The PDK used here is IHP SG13G2 with a modified .lib file: the timing, capacitance and power values were changed, while the .lef, .gds and wire RC files are unchanged. All results below are for the modified .lib, and differ from what the original PDK gives.

==> src/rtl/rab_lookup_arb.sv <==
// rab_lookup_arb: two-port round-robin arbiter in front of the shared RAB
// lookup. A granted request is held through LOOKUP (until the lookup takes it)
// and WAIT_SENT (until the downstream accept/drop completes or times out).
`timescale 1ns/1ps

module rab_lookup_arb #(
    parameter int unsigned AXI_ADDR_WIDTH = 40,
    parameter int unsigned AXI_ID_WIDTH   = 4,
    parameter int unsigned TIMEOUT_CYCLES = 255
) (
    input  logic                      Clk_CI,
    input  logic                      Rst_RBI,

    input  logic                      port1_valid_i,
    input  logic [AXI_ADDR_WIDTH-1:0] port1_addr_i,
    input  logic [AXI_ID_WIDTH-1:0]   port1_id_i,
    output logic                      port1_ready_o,

    input  logic                      port2_valid_i,
    input  logic [AXI_ADDR_WIDTH-1:0] port2_addr_i,
    input  logic [AXI_ID_WIDTH-1:0]   port2_id_i,
    output logic                      port2_ready_o,

    output logic                      lookup_valid_o,
    output logic [AXI_ADDR_WIDTH-1:0] lookup_addr_o,
    output logic [AXI_ID_WIDTH-1:0]   lookup_id_o,
    output logic                      lookup_sel_o,
    input  logic                      lookup_ready_i,

    input  logic                      resp_sent_i,
    output logic                      busy_o,
    output logic                      timeout_o
);

    // A zero timeout would give a zero-width counter; keep one bit and
    // gate the timeout off instead.
    localparam int unsigned CNT_W     = (TIMEOUT_CYCLES > 0) ? $clog2(TIMEOUT_CYCLES + 1) : 1;
    localparam int unsigned TO_LAST_I = (TIMEOUT_CYCLES > 0) ? TIMEOUT_CYCLES - 1 : 0;
    localparam logic [CNT_W-1:0] TO_LAST = CNT_W'(TO_LAST_I);
    localparam logic TO_EN = (TIMEOUT_CYCLES != 0);

    typedef enum logic [1:0] {
        IDLE,
        LOOKUP,
        WAIT_SENT
    } state_e;

    state_e                    state_q, state_d;
    logic [AXI_ADDR_WIDTH-1:0] addr_q, addr_d;
    logic [AXI_ID_WIDTH-1:0]   id_q, id_d;
    logic                      sel_q, sel_d;
    // 1 = port 1 was serviced last, 0 = port 2
    logic                      last_q, last_d;
    logic [CNT_W-1:0]          cnt_q, cnt_d;
    logic                      timeout_q, timeout_d;

    logic                      grant1, grant2;

    // Round-robin grant: a lone requester wins; on a tie the port not
    // serviced last wins.
    always_comb begin
        grant1 = port1_valid_i & (~port2_valid_i | ~last_q);
        grant2 = port2_valid_i & (~port1_valid_i |  last_q);
    end

    // State, request capture, round-robin history and timeout registers.
    always_ff @(posedge Clk_CI or negedge Rst_RBI) begin
        if (!Rst_RBI) begin
            state_q   <= IDLE;
            addr_q    <= '0;
            id_q      <= '0;
            sel_q     <= 1'b0;
            last_q    <= 1'b0;
            cnt_q     <= '0;
            timeout_q <= 1'b0;
        end else begin
            state_q   <= state_d;
            addr_q    <= addr_d;
            id_q      <= id_d;
            sel_q     <= sel_d;
            last_q    <= last_d;
            cnt_q     <= cnt_d;
            timeout_q <= timeout_d;
        end
    end

    // Next-state logic, including request capture and timeout counting.
    always_comb begin
        state_d   = state_q;
        addr_d    = addr_q;
        id_d      = id_q;
        sel_d     = sel_q;
        last_d    = last_q;
        cnt_d     = cnt_q;
        timeout_d = 1'b0;

        case (state_q)
            IDLE: begin
                if (grant1 | grant2) begin
                    state_d = LOOKUP;
                    addr_d  = grant1 ? port1_addr_i : port2_addr_i;
                    id_d    = grant1 ? port1_id_i   : port2_id_i;
                    sel_d   = grant1;
                end
            end
            LOOKUP: begin
                if (lookup_ready_i) begin
                    state_d = WAIT_SENT;
                    cnt_d   = '0;
                end
            end
            WAIT_SENT: begin
                // resp_sent_i takes priority over a timeout firing in the same cycle
                if (resp_sent_i) begin
                    state_d = IDLE;
                    last_d  = sel_q;
                end else if (TO_EN && (cnt_q == TO_LAST)) begin
                    state_d   = IDLE;
                    last_d    = sel_q;
                    timeout_d = 1'b1;
                end else if (cnt_q != '1) begin
                    cnt_d = cnt_q + CNT_W'(1);
                end
            end
            default: begin
                state_d = IDLE;
            end
        endcase
    end

    // Handshake and status outputs decoded from the current state.
    always_comb begin
        port1_ready_o  = Rst_RBI & (state_q == IDLE) & grant1;
        port2_ready_o  = Rst_RBI & (state_q == IDLE) & grant2;
        lookup_valid_o = (state_q == LOOKUP);
        busy_o         = (state_q != IDLE);
    end

    assign lookup_addr_o = addr_q;
    assign lookup_id_o   = id_q;
    assign lookup_sel_o  = sel_q;
    assign timeout_o     = timeout_q;

endmodule

==> config.mk <==
export PLATFORM = ihp-sg13g2
export DESIGN_NAME = rab_lookup_arb
export DESIGN_NICKNAME = d
export VERILOG_FILES = /design/src/rtl/rab_lookup_arb.sv
export SDC_FILE = /design/constraint.sdc
export NUM_CORES = 1
export LEC_CHECK = 0
export BUFFER_PORTS_ARGS = -buffer_cell sg13g2_buf_2
export CAP_MARGIN = 20
export CORE_ASPECT_RATIO = 0.7
export CORE_MARGIN = 30
export CORE_UTILIZATION = 50
export DETAILED_ROUTE_END_ITERATION = 6
export LIB_FILES = /design/modified/sg13g2_stdcell_typ_1p20V_25C.lib
export MAX_ROUTING_LAYER = Metal4
export PLACE_DENSITY = 0.82
export SYNTH_ARGS = -nofsm -noshare
export SYNTH_HDL_FRONTEND = slang
export SYNTH_SLANG_ARGS = --single-unit
==> constraint.sdc <==
create_clock -name Clk_CI -period 1.42 [get_ports Clk_CI]
set_clock_uncertainty 0.05 [all_clocks]
set_input_delay 0.284 -clock Clk_CI [delete_from_list [all_inputs] [get_ports Clk_CI]]
set_output_delay 0.284 -clock Clk_CI [all_outputs]
set_load 0.01 [all_outputs]
==> ihp-sg13g2_excerpts/config.mk <==
# From ihp-sg13g2/config.mk (excerpt)
# The design's config.mk overrides what is set with ?=.
export DONT_USE_CELLS += \
sg13g2_lgcp_1 \
sg13g2_sighold \
sg13g2_slgcp_1 \
sg13g2_dfrbp_2
export MIN_ROUTING_LAYER    ?= Metal2
export MAX_ROUTING_LAYER    ?= Metal5
==> ihp-sg13g2_excerpts/tech.lef <==
# From ihp-sg13g2/lef/sg13g2_tech.lef (excerpt)
LAYER Metal2
  TYPE ROUTING ;
  DIRECTION VERTICAL ;
  PITCH 0.48 ;
  WIDTH 0.20 ;
END Metal2
LAYER Metal3
  TYPE ROUTING ;
  DIRECTION HORIZONTAL ;
  PITCH 0.42 ;
  WIDTH 0.20 ;
END Metal3
LAYER Metal4
  TYPE ROUTING ;
  DIRECTION VERTICAL ;
  PITCH 0.48 ;
  WIDTH 0.20 ;
END Metal4
LAYER Metal5
  TYPE ROUTING ;
  DIRECTION HORIZONTAL ;
  PITCH 0.42 ;
  WIDTH 0.20 ;
END Metal5
# From ihp-sg13g2/lef/sg13g2_stdcell.lef (excerpt)
SITE CoreSite
  CLASS CORE ;
  SIZE 0.48 BY 3.78 ;
END CoreSite
==> ihp-sg13g2_excerpts/setRC.tcl <==
# From ihp-sg13g2/setRC.tcl (excerpt)
# kohm/um and pF/um, for estimates until the routed wires are extracted.
set_layer_rc -layer Metal2 -resistance 2.53519E-03 -capacitance 1.69121E-04
set_layer_rc -layer Metal3 -resistance 1.54329E-03 -capacitance 1.82832E-04
set_layer_rc -layer Metal4 -resistance 6.31424E-04 -capacitance 1.66454E-04
set_layer_rc -layer Metal5 -resistance 6.84051E-04 -capacitance 8.57431E-05
set_wire_rc -signal -resistance 2.07259E-03 -capacitance 1.73072E-04
set_wire_rc -clock -resistance 2.48603E-03 -capacitance 1.44812E-04
==> ihp-sg13g2_excerpts/modified/cells.lib <==
/* modified .lib (not the original values) */
/* Excerpt of the modified library that the flow read. It holds, for a selection of cell families,
   the type with the most total area after synthesis (run 1). Some cells of the worst setup path
   after synthesis (run 1) are included. Some of that path's arcs have their delay table, with only
   the index points near the path's slews and loads. Of an arc's conditions, only those that set its
   delay on the path are kept. The other tables are samples, cut to their first index points. Other
   cells, attributes and tables are omitted. */
/* /design/modified/sg13g2_stdcell_typ_1p20V_25C.lib (modified) */
library (sg13g2_stdcell_typ_1p20V_25C) {
  delay_model : table_lookup;
  capacitive_load_unit (1,pf);
  leakage_power_unit : "1pW";
  time_unit : "1ns";
  voltage_unit : "1V";
  nom_voltage : 1.2;
  power_lut_template (POWER_7x7ds1) {
    variable_1 : input_transition_time;
    variable_2 : total_output_net_capacitance;
  }
  lu_table_template (TIMING_DELAY_7x7ds1) {
    variable_1 : input_net_transition;
    variable_2 : total_output_net_capacitance;
  }
  power_lut_template (passive_POWER_7x1ds1) {
    variable_1 : input_transition_time;
  }
  cell (sg13g2_a21oi_1) {
    area : 9.072;
    cell_leakage_power : 206.059;
    pin (Y) {
      direction : "output";
      function : "!((A1*A2)+B1)";
      max_capacitance : 0.3;
      timing () {
        related_pin : "B1";
        timing_sense : negative_unate;
        timing_type : combinational;
        when : "(A1 * !A2)";
        cell_rise (TIMING_DELAY_7x7ds1) {
          index_1 ("0.0186, 0.0966, 0.174");
          index_2 ("0.001, 0.0234");
          values ( \
            "0.0225684, 0.0907198", \
            "0.0364518, 0.108691", \
            "0.044912, 0.125829" \
          );
        }
      }
    }
    pin (A1) {
      direction : "input";
      capacitance : 0.00301392;
    }
    pin (A2) {
      direction : "input";
      capacitance : 0.00304949;
    }
    pin (B1) {
      direction : "input";
      capacitance : 0.00287829;
    }
  }
  cell (sg13g2_and2_1) {
    area : 9.072;
    cell_leakage_power : 170.636;
    pin (X) {
      direction : "output";
      function : "(A*B)";
      max_capacitance : 0.3;
    }
    pin (A) {
      direction : "input";
      capacitance : 0.00264426;
    }
    pin (B) {
      direction : "input";
      capacitance : 0.00263756;
    }
  }
  cell (sg13g2_and3_1) {
    area : 12.7008;
    pin (X) {
      direction : "output";
      function : "(A*B*C)";
      max_capacitance : 0.3;
      timing () {
        related_pin : "C";
        timing_sense : positive_unate;
        timing_type : combinational;
        cell_rise (TIMING_DELAY_7x7ds1) {
          index_1 ("0.0186, 0.0966");
          index_2 ("0.001, 0.0234, 0.039");
          values ( \
            "0.0936991, 0.162275, 0.202411", \
            "0.12012, 0.18929, 0.229337" \
          );
        }
      }
    }
    pin (A) {
      direction : "input";
      capacitance : 0.00263715;
    }
    pin (B) {
      direction : "input";
      capacitance : 0.00261499;
    }
    pin (C) {
      direction : "input";
      capacitance : 0.00262338;
    }
  }
  cell (sg13g2_buf_4) {
    area : 14.5152;
    pin (X) {
      direction : "output";
      function : "A";
      max_capacitance : 1.2;
      timing () {
        related_pin : "A";
        timing_sense : positive_unate;
        timing_type : combinational;
        cell_rise (TIMING_DELAY_7x7ds1) {
          index_1 ("0.0186, 0.0966, 0.174");
          index_2 ("0.001, 0.0936");
          values ( \
            "0.053147, 0.109854", \
            "0.0844215, 0.142015", \
            "0.106552, 0.166" \
          );
        }
      }
    }
    pin (A) {
      direction : "input";
      capacitance : 0.00407237;
    }
  }
  cell (sg13g2_buf_8) {
    area : 23.5872;
    cell_leakage_power : 1149.87;
    pin (X) {
      direction : "output";
      function : "A";
      max_capacitance : 2.4;
      timing () {
        related_pin : "A";
        timing_sense : positive_unate;
        timing_type : combinational;
        cell_rise (TIMING_DELAY_7x7ds1) {
          index_1 ("0.0186, 0.0966");
          index_2 ("0.001, 0.1872, 0.312");
          values ( \
            "0.0419028, 0.0965332, 0.129434", \
            "0.0702589, 0.125771, 0.15856" \
          );
        }
      }
      internal_power () {
        related_pin : "A";
        rise_power (POWER_7x7ds1) {
          index_1 ("0.0186, 0.0966");
          index_2 ("0.001, 0.1872, 0.312");
          values ( \
            "0.0350607, 0.0390706, 0.0392734", \
            "0.03437, 0.0371447, 0.0381041" \
          );
        }
      }
    }
    pin (A) {
      direction : "input";
      capacitance : 0.00942236;
    }
  }
  cell (sg13g2_dfrbpq_1) {
    area : 48.9888;
    cell_leakage_power : 750.459;
    pin (Q) {
      direction : "output";
      function : "IQ";
      max_capacitance : 0.3;
      timing () {
        related_pin : "CLK";
        timing_sense : non_unate;
        timing_type : rising_edge;
        cell_rise (TIMING_DELAY_7x7ds1) {
          index_1 ("0.0186, 0.0966");
          index_2 ("0.001, 0.0234");
          values ( \
            "0.0922241, 0.130718", \
            "0.114391, 0.153224" \
          );
        }
      }
    }
    pin (CLK) {
      direction : "input";
      capacitance : 0.0026312;
      internal_power () {
        rise_power (passive_POWER_7x1ds1) {
          index_1 ("0.0186, 0.0966, 0.174");
          values ( \
            "0.0079537, 0.00767556, 0.00769457" \
          );
        }
      }
    }
    pin (D) {
      direction : "input";
      capacitance : 0.00134864;
    }
    pin (RESET_B) {
      direction : "input";
      capacitance : 0.00483233;
    }
    ff (IQ,IQN) {
      clear : "RESET_B'";
      clocked_on : "CLK";
      next_state : "D";
    }
  }
  cell (sg13g2_inv_1) {
    area : 5.4432;
    cell_leakage_power : 105.845;
    pin (Y) {
      direction : "output";
      function : "!(A)";
      max_capacitance : 0.3;
      timing () {
        related_pin : "A";
        timing_sense : negative_unate;
        timing_type : combinational;
        cell_fall (TIMING_DELAY_7x7ds1) {
          index_1 ("0.0186, 0.0966");
          index_2 ("0.001, 0.0234");
          values ( \
            "0.0155094, 0.0562756", \
            "0.0309537, 0.091923" \
          );
        }
      }
    }
    pin (A) {
      direction : "input";
      capacitance : 0.00321154;
    }
  }
  cell (sg13g2_mux2_1) {
    area : 18.144;
    cell_leakage_power : 268.51;
    pin (X) {
      direction : "output";
      function : "(!S*A0)+(S*A1)";
      max_capacitance : 0.3;
      timing () {
        related_pin : "A0";
        timing_sense : positive_unate;
        timing_type : combinational;
        cell_rise (TIMING_DELAY_7x7ds1) {
          index_1 ("0.0186, 0.0966, 0.174");
          index_2 ("0.001, 0.0234, 0.039");
          values ( \
            "0.06221, 0.117818, 0.152772", \
            "0.0901744, 0.146045, 0.181074", \
            "0.109204, 0.165778, 0.20092" \
          );
        }
      }
      internal_power () {
        related_pin : "S";
        rise_power (POWER_7x7ds1) {
          index_1 ("0.0186, 0.0966");
          index_2 ("0.001, 0.0234");
          values ( \
            "0.00744295, 0.00775504", \
            "0.00736805, 0.00766432" \
          );
        }
      }
    }
    pin (A0) {
      direction : "input";
      capacitance : 0.00208541;
    }
    pin (A1) {
      direction : "input";
      capacitance : 0.00216346;
    }
    pin (S) {
      direction : "input";
      capacitance : 0.00378773;
    }
  }
  cell (sg13g2_nand2_1) {
    area : 7.2576;
    cell_leakage_power : 127.556;
    pin (Y) {
      direction : "output";
      function : "!(A*B)";
      max_capacitance : 0.3;
      timing () {
        related_pin : "A";
        timing_sense : negative_unate;
        timing_type : combinational;
        cell_rise (TIMING_DELAY_7x7ds1) {
          index_1 ("0.0186, 0.0966");
          index_2 ("0.001, 0.0234, 0.039");
          values ( \
            "0.0124949, 0.0477732, 0.0715528", \
            "0.0240381, 0.0712321, 0.0958601" \
          );
        }
      }
    }
    pin (A) {
      direction : "input";
      capacitance : 0.00259734;
    }
    pin (B) {
      direction : "input";
      capacitance : 0.00268031;
    }
  }
  cell (sg13g2_nor3_1) {
    area : 9.072;
    cell_leakage_power : 100.789;
    pin (Y) {
      direction : "output";
      function : "!(A+B+C)";
      max_capacitance : 0.3;
      timing () {
        related_pin : "A";
        timing_sense : negative_unate;
        timing_type : combinational;
        cell_rise (TIMING_DELAY_7x7ds1) {
          index_1 ("0.0186, 0.0966, 0.174");
          index_2 ("0.001, 0.0234, 0.039");
          values ( \
            "0.0429893, 0.154337, 0.2308", \
            "0.0573104, 0.169671, 0.246373", \
            "0.0660078, 0.181822, 0.258644" \
          );
        }
      }
    }
    pin (A) {
      direction : "input";
      capacitance : 0.00298087;
    }
    pin (B) {
      direction : "input";
      capacitance : 0.00299204;
    }
    pin (C) {
      direction : "input";
      capacitance : 0.00286977;
    }
  }
  cell (sg13g2_o21ai_1) {
    area : 9.072;
    cell_leakage_power : 169.698;
    pin (Y) {
      direction : "output";
      function : "!((A1+A2)*B1)";
      max_capacitance : 0.3;
      timing () {
        related_pin : "A1";
        timing_sense : negative_unate;
        timing_type : combinational;
        cell_rise (TIMING_DELAY_7x7ds1) {
          index_1 ("0.0186, 0.0966, 0.174");
          index_2 ("0.001, 0.0234, 0.039");
          values ( \
            "0.0541416, 0.181138, 0.268097", \
            "0.0772321, 0.207386, 0.294574", \
            "0.092246, 0.22985, 0.317357" \
          );
        }
      }
    }
    pin (A1) {
      direction : "input";
      capacitance : 0.00273096;
    }
    pin (A2) {
      direction : "input";
      capacitance : 0.00270589;
    }
    pin (B1) {
      direction : "input";
      capacitance : 0.0025998;
    }
  }
  cell (sg13g2_or4_1) {
    area : 14.5152;
    cell_leakage_power : 224.637;
    pin (X) {
      direction : "output";
      function : "(A+B+C+D)";
      max_capacitance : 0.3;
      timing () {
        related_pin : "A";
        timing_sense : positive_unate;
        timing_type : combinational;
        cell_rise (TIMING_DELAY_7x7ds1) {
          index_1 ("0.0186, 0.0966");
          index_2 ("0.001, 0.0234");
          values ( \
            "0.043232, 0.0878022", \
            "0.0708032, 0.115276" \
          );
        }
      }
    }
    pin (A) {
      direction : "input";
      capacitance : 0.00209616;
    }
    pin (B) {
      direction : "input";
      capacitance : 0.00202269;
    }
    pin (C) {
      direction : "input";
      capacitance : 0.00199616;
    }
    pin (D) {
      direction : "input";
      capacitance : 0.00192965;
    }
  }
}
The following results are with the modified .lib, not the original.
# Cells and area after synthesis (run 1), for the excerpt's cell types
# synth_cell_usage
lib_cell	count	area_um2
dfrbpq_1	57	2792.4
mux2_1	91	1651.1
buf_8	6	141.5
o21ai_1	13	117.9
buf_4	4	58.1
nand2_1	8	58.1
a21oi_1	6	54.4
inv_1	7	38.1
nor3_1	4	36.3
and2_1	3	27.2
and3_1	2	25.4
or4_1	1	14.5
types not in the excerpt (10)	24	233.9
all cells	226	5248.9

# Slew, load and delay along the worst setup path after synthesis (run 1)
# OpenSTA, ideal clock, no wires.
# synth_path_start
kind	input port to output port
port_arrival_ns	0.2840
# synth_arcs
lib_cell	pins	edge_in_out	input_slew_ns	fanout	load_pF	cell_delay_ns	out_arrival_ns
inv_1	A to Y	rise to fall	0.0000	3	0.0084	0.0237	0.3077
a21oi_1	B1 to Y	fall to rise	0.0221	1	0.0096	0.0494	0.3571
buf_8	A to X	rise to rise	0.0539	10	0.0399	0.0662	0.4233
buf_4	A to X	rise to rise	0.0260	10	0.0354	0.0772	0.5006
and3_1	C to X	rise to rise	0.0390	1	0.0100	0.1282	0.6288
# synth_path_end
t_arrival_ns	0.6288
t_required_ns	1.0860
path_slack_ns	0.4572

The following results are with the modified .lib, not the original.
==> summary.txt, run 1 <==
Global routing
  – Metal3 Usage GRT: 0.127
  – Metal4 GRT Util: 0
  – First-pass GRT wire length: 19700 um
  – Most Crowded Layer GR: Metal2
  – Initial antenna violation count: 0
  – GRT Util Overall: 0.0945
  – Vias in the first global route: roughly 2700
  – Global route overflow: 0
  – Largest net degree at the start of global routing: 17
  – GR Layer Usage Metal2: 0.147

Worst setup path
  – Critical path's slowest cell: and3_1
  – Reg2reg end: lookup_addr_o[18]$_DFFE_PN0P_
  – Largest stage delay, worst path: between 0.1 and 0.15 ns
  – Reg2Reg Depth: 6
  – Reg2reg start: state_q[1]$_DFFE_PN0P_
  – CP Cell Sequence: buf_2 > inv_1 > a21oi_1 > and3_1 > buf_2
  – Worst Path Buf+Inv: 3
  – Register-to-Register Setup Slack: between 0.5 and 0.6 ns
  – Startpoint Class: input port
  – Critical path class: in2out
  – CP top delay family: simple AND/OR/NAND/NOR gates
  – Critical path capture point type: output pin
  – Crit path arrival time: roughly 0.68 ns
  – Cell mode on critical path: buf_2
  – Crit path max fanout: 7
  – Worst Path Required: about 1.1 ns

CTS
  – Post-CTS setup buffers: 0
  – CTS Sinks: 57
  – Clk Tree Root Cell: buf_4
  – CTS Buf Count: 17
  – CTS HTree Levels: 4
  – Bufs on Longest Clock Path: 2
  – Post-cts resize count: 0
  – Clk pin slew, worst setup/hold paths: about 0.020 ns
  – CTS tree: done
  – # hold bufs at CTS: 0
  – Skew-Pair Late Insertion Delay: between 0.2 and 0.25 ns

Worst hold path
  – Worst Hold Path EP: state_q[0]$_DFFE_PN0P_
  – Worst hold start: lookup_ready_i
  – Worst Hold Depth: 3
  – Min-Delay Path Class: in2reg

Finish
  – Ratio of cells with drive above 1 in the final layout: 0.419
  – Commonest cells after routing, fill and taps aside: buf_2 (152), mux2_1 (91), dfrbpq_1 (57)
  – Antenna cells: 0
  – Fin area: 6970 um2
  – Layout fillers: ~480
  – Seq. cell area: ~2800 um2
  – P&R area growth vs syn: 32.8%
  – Commonest non-fill, non-tap cell in the layout: buf_2
  – Fin nets: a little under 500
  – Multi-input gate area: roughly 2200 um2

Pwr
  – Logic pwr share: 0.322
  – Sw Ratio: 0.267
  – Internal: between 4 and 5 mW
  – Total power: approximately 5.7 mW
  – Sw Pwr: around 1.5 mW
  – Clock power share: 0.236
  – Cell area power density: between 800 and 900 nW/um2
  – VDD IR max: 10.2 mV
  – Leak: ~370 nW
  – Seq pwr share: 0.441

Route
  – Initial DRC count: roughly 120
  – Total wire length: between 10000 and 15000 um
  – Number of routed nets with antenna violations: 0
  – DRT Pass-1 Iters: 4
  – Vias per cell: about 5.6
  – Via total after detailed routing: ~2300
  – Remaining DRCs: 0
  – Wire per inst: about 33 um

STA
  – Max-fanout violation count: 1
  – Fin. max-slew vios: 0
  – Fin crit share: 0.715
  – Slew of the pin with the lowest slew margin: around 0.20 ns
  – Final hold violations: 0
  – Max-Slew Margin vs Limit: 0.922
  – Max Fclk: 986 MHz
  – RSZ-0062 raised after global routing: no
  – Setup ws final: roughly 0.41 ns
  – Minimum clock period: ~1.0 ns
  – Final setup fails: 0
  – Total negative slack: 0 ns

Floorplan
  – DIE AREA: 26600 um2
  – Core area: 10100 um2
  – Tap cells: 0
  – Rows: 22
  – DIE WIDTH: 182 um
  – Initial Util: 0.518
  – Die H: between 100 and 150 um
  – Ports: roughly 140

Placement
  – Instance area at placement: 6520 um2
  – Post-Place Worst Slack: about 0.30 ns
  – Post-detail-place hpwl: around 11000 um
  – Routability Congestion: roughly 0.76
  – IO buf count: 143

Job
  – Maxcap violations: 0

Yosys
  – Syn Nets: 320
  – Mean Syn Cell Area: approximately 23 um2
  – Biggest area consumer among synthesized cells: dfrbpq_1
  – Synth Instances: approximately 230
  – Post-synthesis sequential area ratio: 0.532
  – Synth unique cells: 22
  – Yosys reg bits: 57
  – Mapped cell area: approximately 5200 um2
  – Syn. warnings: 1
  – Synth area leaders: dfrbpq_1 (53%), mux2_1 (31%), buf_8 (2.7%), o21ai_1 (2.2%), buf_4 (1.1%)
  – Synth top area share: 0.532

Status
  – Failing checks: fanout limit
  – Outcome: complete, but fails checks
## power groups by stage
stage / logic [mW] / registers (mW) / clock network, mW
2_1_floorplan: 1.04 / 2.61 / 0
3_3_place_gp: 1.86 / 2.53 / 0
3_5_place_dp: 1.91 / 2.53 / 0
4_1_cts: 1.90 / 2.54 / 1.38
5_1_grt: 2.02 / 2.60 / 1.45
6_report: 1.85 / 2.54 / 1.36
## stage by stage
stage | std cells | utilization | hold WS [ns]
global placement | 382 | 0.643 | 0.104
floorplan | 226 | - | 0.0930
finish | 406 | 0.688 | 0.111
global route | 406 | 0.688 | 0.0944
detailed placement | 382 | 0.643 | 0.105
CTS | 406 | 0.688 | 0.0966
## sequential cells by signal (all words and copies together) (netlist names)
signal and cells:
cnt_q 8, lookup_addr_o 40, last_q 1, state_q 2, lookup_id_o 4, timeout_o 1
lookup_sel_o 1
## logic make-up after synthesis
kind of cell,synth area share
mux,0.315
flops,0.532
buf+inv,0.0470
compound gates,0.0411
simple gates,0.0653
## synth_stat cells
cell	n
inv_1	7
a21oi_1	6
buf_8	6
nand2_1	8
a22oi_1	4
nor2_1	3
or4_1	1
o21ai_1	13
nor3_1	4
nand3b_1	1
nand4_1	2
nand2b_1	3
nor4_1	2
and3_1	2
and2_1	3
mux2_1	91
nor2b_2	1
nand3_1	5
dfrbpq_1	57
nor2b_1	2
buf_2	1
buf_4	4
## area by class of cell
class | instances | share of cell area
flip-flops and latches | 57 | 0.401
multi-input cells | 151 | 0.317
repair buffers | 167 | 0.212
clock buffers | 24 | 0.0653
inverters | 7 | 0.00547
## how the worst max path moves through the flow
stage,start,cells after the start,end
after floorplan,port1_valid_i,5,port1_ready_o
after global placement,port1_valid_i,7,lookup_addr_o[9]$_DFFE_PN0P_
after detailed placement,port1_valid_i,7,lookup_addr_o[37]$_DFFE_PN0P_
after CTS,port1_valid_i,5,port1_ready_o
after global routing,last_q$_DFFE_PN0P_,3,port1_ready_o
final,port1_valid_i,5,port1_ready_o
## per-layer routing
metal	wire, um	part of all wire
Metal2	6270	0.47
Metal3	7040	0.52
Metal4	168	0.012
Metal5	0	0
## worst reg2reg max path: stages (launching register included)
cell,delay [ns]
dfrbpq_1,0.14
nor2_1,0.05
inv_1,0.04
a21oi_1,0.11
buf_2,0.13
buf_1,0.15
mux2_1,0.15
No activity file was read; power rests on OpenSTA's default activity.
==> run 2, diff against run 1 <==
--- a/config.mk
+++ b/config.mk
@@ -9,11 +9,11 @@
 export CAP_MARGIN = 20
 export CORE_ASPECT_RATIO = 0.7
 export CORE_MARGIN = 30
-export CORE_UTILIZATION = 50
+export CORE_UTILIZATION = 49
 export DETAILED_ROUTE_END_ITERATION = 6
 export LIB_FILES = /design/modified/sg13g2_stdcell_typ_1p20V_25C.lib
 export MAX_ROUTING_LAYER = Metal4
-export PLACE_DENSITY = 0.82
+export PLACE_DENSITY = 0.8
 export SYNTH_ARGS = -nofsm -noshare
 export SYNTH_HDL_FRONTEND = slang
 export SYNTH_SLANG_ARGS = --single-unit
==> constraint.sdc (replaced) <==
create_clock -name Clk_CI -period 1 [get_ports Clk_CI]
set_clock_uncertainty 0.05 [all_clocks]
set_input_delay 0.2 -clock Clk_CI [delete_from_list [all_inputs] [get_ports Clk_CI]]
set_output_delay 0.2 -clock Clk_CI [all_outputs]
set_load 0.01 [all_outputs]
The following results are with the modified .lib, not the original.
==> summary.txt, run 2 (synthesis results as in run 1) <==
Floorplan
  – Core area: ~10000 um2
  – DIE AREA: roughly 27000 um2
  – Ports: 144
  – DIE WIDTH: 184 um
  – Rows: 22
  – Initial Util: 0.512
  – Die H: about 150 um
  – Tap cells: 0

Route
  – Vias per cell: ~5.6
  – Number of routed nets with antenna violations: 0
  – Total wire length: 13400 um
  – Initial DRC count: around 110
  – DRT Pass-1 Iters: 4
  – Wire per inst: approximately 33 um
  – Via total after detailed routing: about 2300
  – Remaining DRCs: 0

Pwr
  – VDD IR max: about 17 mV
  – Cell area power density: 1170 nW/um2
  – Clock power share: 0.234
  – Sw Ratio: 0.266
  – Internal: around 6 mW
  – Sw Pwr: around 2.2 mW
  – Leak: ~390 nW
  – Logic pwr share: 0.327
  – Seq pwr share: 0.439

Worst setup path
  – Reg2reg end: lookup_addr_o[6]$_DFFE_PN0P_
  – Crit path from: last_q$_DFFE_PN0P_
  – Reg2reg start: state_q[1]$_DFFE_PN0P_
  – Number of stages on the worst setup path: 4
  – Crit path arrival time: about 0.65 ns
  – Startpoint Class: flop
  – Worst setup path end: port1_ready_o
  – Worst Path Buf+Inv: 2
  – Register-to-Register Setup Slack: between 0.15 and 0.2 ns
  – Critical path's slowest cell: dfrbpq_1
  – Worst Path Required: 0.75 ns
  – Critical path capture point type: output pin
  – Crit path max fanout: 6
  – Critical path class: reg2out
  – Largest stage delay, worst path: approximately 0.11 ns
  – Reg2Reg Depth: 6
  – Cell mode on critical path: buf_2
  – CP Cell Sequence: a21oi_1 > buf_2 > and3_1 > buf_2
  – CP top delay family: buffers and inverters

Worst hold path
  – Min-Delay Path Class: in2reg

CTS
  – CTS tree: done
  – Bufs on Longest Clock Path: 2
  – Skew-Pair Late Insertion Delay: ~0.24 ns
  – # hold bufs at CTS: 0
  – CTS HTree Levels: 4
  – CTS Buf Count: 17
  – CTS Sinks: between 50 and 60
  – Clk Tree Root Cell: buf_4
  – Post-CTS setup buffers: 0
  – Post-cts resize count: 0
  – Clk pin slew, worst setup/hold paths: 0.02 ns

STA
  – Total negative slack: 0 ns
  – RSZ-0062 raised after global routing: no
  – Fin. max-slew vios: 0
  – Final hold violations: 0
  – Max Fclk: about 1100 MHz
  – Minimum clock period: 0.902 ns
  – Slew of the pin with the lowest slew margin: 0.188 ns
  – Max-Slew Margin vs Limit: 0.925
  – Fin crit share: 0.902
  – Setup ws final: roughly 0.098 ns
  – Final setup fails: 0
  – Max-fanout violation count: 1

Finish
  – Largest register FFs: 40
  – Fin nets: 500
  – Antenna cells: 0
  – Ratio of cells with drive above 1 in the final layout: 0.433
  – Fin area: between 7000 and 8000 um2
  – Layout fillers: between 400 and 500
  – Commonest non-fill, non-tap cell in the layout: buf_2
  – Commonest cells after routing, fill and taps aside: buf_2 (160), mux2_1 (91), dfrbpq_1 (57)
  – P&R area growth vs syn: 33.8%

Global routing
  – Vias in the first global route: ~2700
  – Largest net degree at the start of global routing: 17
  – First-pass GRT wire length: ~20000 um
  – Global route overflow: 0
  – GRT Util Overall: 0.0929
  – Initial antenna violation count: 0

Job
  – Maxcap violations: 0

Placement
  – Post-detail-place hpwl: 11300 um
  – IO buf count: ~140
  – Post-Place Worst Slack: just under 0.08 ns
  – Instance area at placement: between 6000 and 7000 um2
  – Routability Congestion: 0.753

Status
  – Failing checks: fanout limit
  – Outcome: complete, but fails checks
==> run 2: cell count changes in the layout (fill, tap and decap cells not counted), sizes merged <==
cell | before | now
buf | 191 | 196
==> run 2: worst min path at each step <==
stage	end	slack [ns]	cells after the start	startpoint
floorplan	cnt_q[4]$_DFFE_PN0P_	0.09	1	cnt_q[4]$_DFFE_PN0P_
global placement	cnt_q[4]$_DFFE_PN0P_	0.10	1	cnt_q[4]$_DFFE_PN0P_
detailed placement	cnt_q[4]$_DFFE_PN0P_	0.10	1	cnt_q[4]$_DFFE_PN0P_
CTS	state_q[0]$_DFFE_PN0P_	0.02	3	lookup_ready_i
global route	state_q[0]$_DFFE_PN0P_	0.02	3	lookup_ready_i
finish	state_q[0]$_DFFE_PN0P_	0.03	3	lookup_ready_i
==> run 2: per-stage QoR <==
step                      total power, mW  instances  utilization  hold WS, ns
after floorplan                      5.19        226            -       0.0930
after global placement               6.29        387        0.640        0.103
after detailed placement             6.36        387        0.640        0.104
after CTS                            8.32        411        0.684       0.0237
after global routing                 8.69        411        0.684       0.0225
final                                8.20        411        0.684       0.0313
==> run 2: cell type report <==
cell class	count	area [um2]	area share
timing repair buffer	172	1530	0.217
clock buffer	24	455	0.0649
multi-input combinational	151	2210	0.315
sequential	57	2790	0.398
inverter	7	38.1	0.00543
==> run 2: metal layers <==
layer   track usage  vias up  wire (um)  part of all wire
Metal5            -        -          0                 0
Metal4            0        0        160             0.012
Metal3        0.121       22       6700              0.50
Metal2        0.151     1068       6590              0.49
Metal1            -     1229          -                 -
==> run 2: worst min-delay path: stages <==
cell and delay [ns]:
buf_2 0.05, nand2b_1 0.03, nand2b_1 0.02
==> run 2: power by group through the flow <==
stage                     clock (mW)  combinational [mW]  sequential (mW)
after floorplan                    0                1.48             3.70
after global placement             0                2.68             3.61
after detailed placement           0                2.75             3.60
after CTS                       1.95                2.76             3.62
after global routing            2.05                2.95             3.69
final                           1.92                2.68             3.60
==> run 3, diff against run 2 <==
--- a/config.mk
+++ b/config.mk
@@ -5,6 +5,7 @@
 export SDC_FILE = /design/constraint.sdc
 export NUM_CORES = 1
 export LEC_CHECK = 0
+export ABC_AREA = 1
 export BUFFER_PORTS_ARGS = -buffer_cell sg13g2_buf_2
 export CAP_MARGIN = 20
 export CORE_ASPECT_RATIO = 0.7
@@ -13,7 +14,7 @@
 export DETAILED_ROUTE_END_ITERATION = 6
 export LIB_FILES = /design/modified/sg13g2_stdcell_typ_1p20V_25C.lib
 export MAX_ROUTING_LAYER = Metal4
-export PLACE_DENSITY = 0.8
+export PLACE_DENSITY = 0.81
 export SYNTH_ARGS = -nofsm -noshare
 export SYNTH_HDL_FRONTEND = slang
 export SYNTH_SLANG_ARGS = --single-unit
The following results are with the modified .lib, not the original.
==> summary.txt, run 3 <==
Yosys
  – Syn Nets: about 430
  – Synth Instances: between 300 and 400
  – Mean Syn Cell Area: approximately 15 um2
  – Syn. warnings: 1
  – Most frequent cells after synthesis: nand2_1 (79), dfrbpq_1 (57), a21oi_1 (48), inv_1 (30), nor2b_1 (26)
  – Synth area leaders: dfrbpq_1 (54%), nand2_1 (11%), a21oi_1 (8.4%), a22oi_1 (4.6%), nor2b_1 (4.5%)
  – Mapped cell area: roughly 5200 um2
  – Ys flop type: dfrbpq_1
  – Yosys reg bits: 57
  – Post-synthesis sequential area ratio: 0.536
  – Cell with the most instances after synthesis: nand2_1
  – Biggest area consumer among synthesized cells: dfrbpq_1
  – Synth top area share: 0.536
  – Synth unique cells: 22

Pwr
  – VDD IR max: 13.8 mV
  – Total power: just over 8 mW
  – Cell area power density: roughly 1100 nW/um2
  – Leak: between 300 and 400 nW

STA
  – Fin crit share: 0.870
  – Final hold violations: 0
  – Total negative slack: 0 ns
  – Fin. max-slew vios: 0
  – Setup ws final: 0.130 ns
  – RSZ-0062 raised after global routing: no
  – Final setup fails: 0
  – Max-Slew Margin vs Limit: 0.930
  – Max Fclk: approximately 1100 MHz
  – Minimum clock period: about 0.87 ns
  – Slew of the pin with the lowest slew margin: 0.175 ns
  – Max-fanout violation count: 1

Floorplan
  – DIE AREA: between 20000 and 30000 um2
  – Core area: 10200 um2
  – DIE WIDTH: between 150 and 200 um
  – Initial Util: 0.510
  – Rows: 22
  – Tap cells: 0
  – Die H: roughly 150 um
  – Ports: around 140

Route
  – Number of routed nets with antenna violations: 0
  – Vias per cell: between 5 and 6
  – Total wire length: 15800 um
  – Initial DRC count: around 220
  – Top layer in use: Metal4
  – Wire per inst: 28.7 um
  – Post-route Metal2 wirelength: about 9000 um
  – DRT Pass-1 Iters: 4
  – Detail Route Metal4 WL: between 200 and 300 um
  – Via total after detailed routing: roughly 3000
  – Metal3 wire len: around 6600 um
  – Remaining DRCs: 0

Worst setup path
  – Critical path class: reg2out
  – Critical path capture point type: output pin
  – Startpoint Class: flop
  – Worst Path Required: 0.75 ns
  – Crit path max fanout: 6
  – Crit path arrival time: 0.62 ns

Finish
  – Layout fillers: between 400 and 500
  – Commonest non-fill, non-tap cell in the layout: buf_2
  – Largest register FFs: 40
  – Antenna cells: 0
  – Fin nets: about 640
  – P&R area growth vs syn: 41.8%
  – Ratio of cells with drive above 1 in the final layout: 0.325
  – Commonest cells after routing, fill and taps aside: buf_2 (153), nand2_1 (79), dfrbpq_1 (57)

Status
  – Failing checks: fanout limit
  – Outcome: complete, but fails checks

Placement
  – Routability Congestion: ~0.74
  – IO buf count: 143
  – Post-Place Worst Slack: between 0.1 and 0.15 ns
  – Post-detail-place hpwl: 12400 um

CTS
  – Clk pin slew, worst setup/hold paths: ~0.02 ns
  – CTS Sinks: 57
  – CTS Buf Count: 17
  – CTS tree: done
  – Skew-Pair Late Insertion Delay: ~0.25 ns
  – Bufs on Longest Clock Path: 2
  – CTS HTree Levels: 4
  – Post-cts resize count: 0
  – Clk Tree Root Cell: buf_4

Worst hold path
  – Min-Delay Path Class: in2reg

Global routing
  – Global route overflow: 0
  – First-pass GRT wire length: approximately 22000 um
  – Vias in the first global route: 3153
  – Largest net degree at the start of global routing: 17
  – GRT Util Overall: 0.103
  – Initial antenna violation count: 0

Job
  – Maxcap violations: 0
==> run 3: cell types whose count changed in the layout (fill, tap and decap cells not counted), sizes merged, moves of 3 or more <==
cell	before	now
buf	196	208
inv	7	35
dlygate4sd3	0	21
o21ai	13	23
nor2	3	14
and2	3	0
mux2	91	0
a21oi	6	49
a22oi	4	22
nor2b	3	26
nand2	8	80
==> run 3: worst max-delay path, cell delays in order (launching register included) <==
cell	delay, ns
dfrbpq_1	0.11
nand2_1	0.03
nand2_1	0.10
nor3_1	0.07
buf_2	0.07
==> run 3: worst paths after layout <==
| check | start | end | slack [ns] | cells after the start |
|---|---|---|---|---|
| max in group asynchronous | Rst_RBI | lookup_addr_o[14]$_DFFE_PN0P_ | 0.53 | 3 |
| min | lookup_ready_i | state_q[0]$_DFFE_PN0P_ | 0.02 | 2 |
| max reg2reg | last_q$_DFFE_PN0P_ | lookup_addr_o[19]$_DFFE_PN0P_ | 0.27 | 6 |
| max | last_q$_DFFE_PN0P_ | port1_ready_o | 0.13 | 4 |
| min reg2reg | lookup_addr_o[1]$_DFFE_PN0P_ | lookup_addr_o[1]$_DFFE_PN0P_ | 0.12 | 2 |
| min in group asynchronous | Rst_RBI | lookup_addr_o[30]$_DFFE_PN0P_ | 0.06 | 1 |
==> run 3: cell families after synthesis <==
family          Yosys count  synth area share
simple gates            132             0.199
compound gates           94             0.172
flops                    57             0.536
buf+inv                  54            0.0846
xor+xnor                  3           0.00836
==> run 3: cell type report <==
class	instances	area, um2	area share
sequential	57	2790	0.378
multi-input combinational	229	1980	0.268
timing repair buffer	205	1960	0.265
clock buffer	24	455	0.0616
inverter	35	203	0.0275
==> run 3: repair_timing <==
item	in CTS	in global routing
hold buffers	8	13
hold endpoints to repair	8	13
setup buffers	0	0
==> run 3: power by group <==
| part | total, mW | switching, mW | internal (mW) |
|---|---|---|---|
| Sequential | 3.51 | 0.330 | 3.18 |
| Combinational | 2.81 | 1.59 | 1.22 |
| Clock | 1.94 | 0.682 | 1.26 |
| Total | 8.26 | 2.60 | 5.66 |
==> run 3: through the flow <==
stage | hold slack, ns | cell area (um2) | utilization | instances
floorplan | 0.101 | 5210 | - | 340
global placement | 0.108 | 6590 | 0.645 | 505
detailed placement | 0.112 | 6590 | 0.645 | 505
CTS | 0.0000168 | 7180 | 0.702 | 537
global route | 0.00131 | 7390 | 0.723 | 550
finish | 0.0179 | 7390 | 0.723 | 550
==> run 3: per-layer routing <==
| metal | vias to the layer above | global-route usage |
|---|---|---|
| Metal1 | 1573 | - |
| Metal2 | 1388 | 0.185 |
| Metal3 | 63 | 0.119 |
| Metal4 | 0 | 0.00131 |
| Metal5 | - | - |
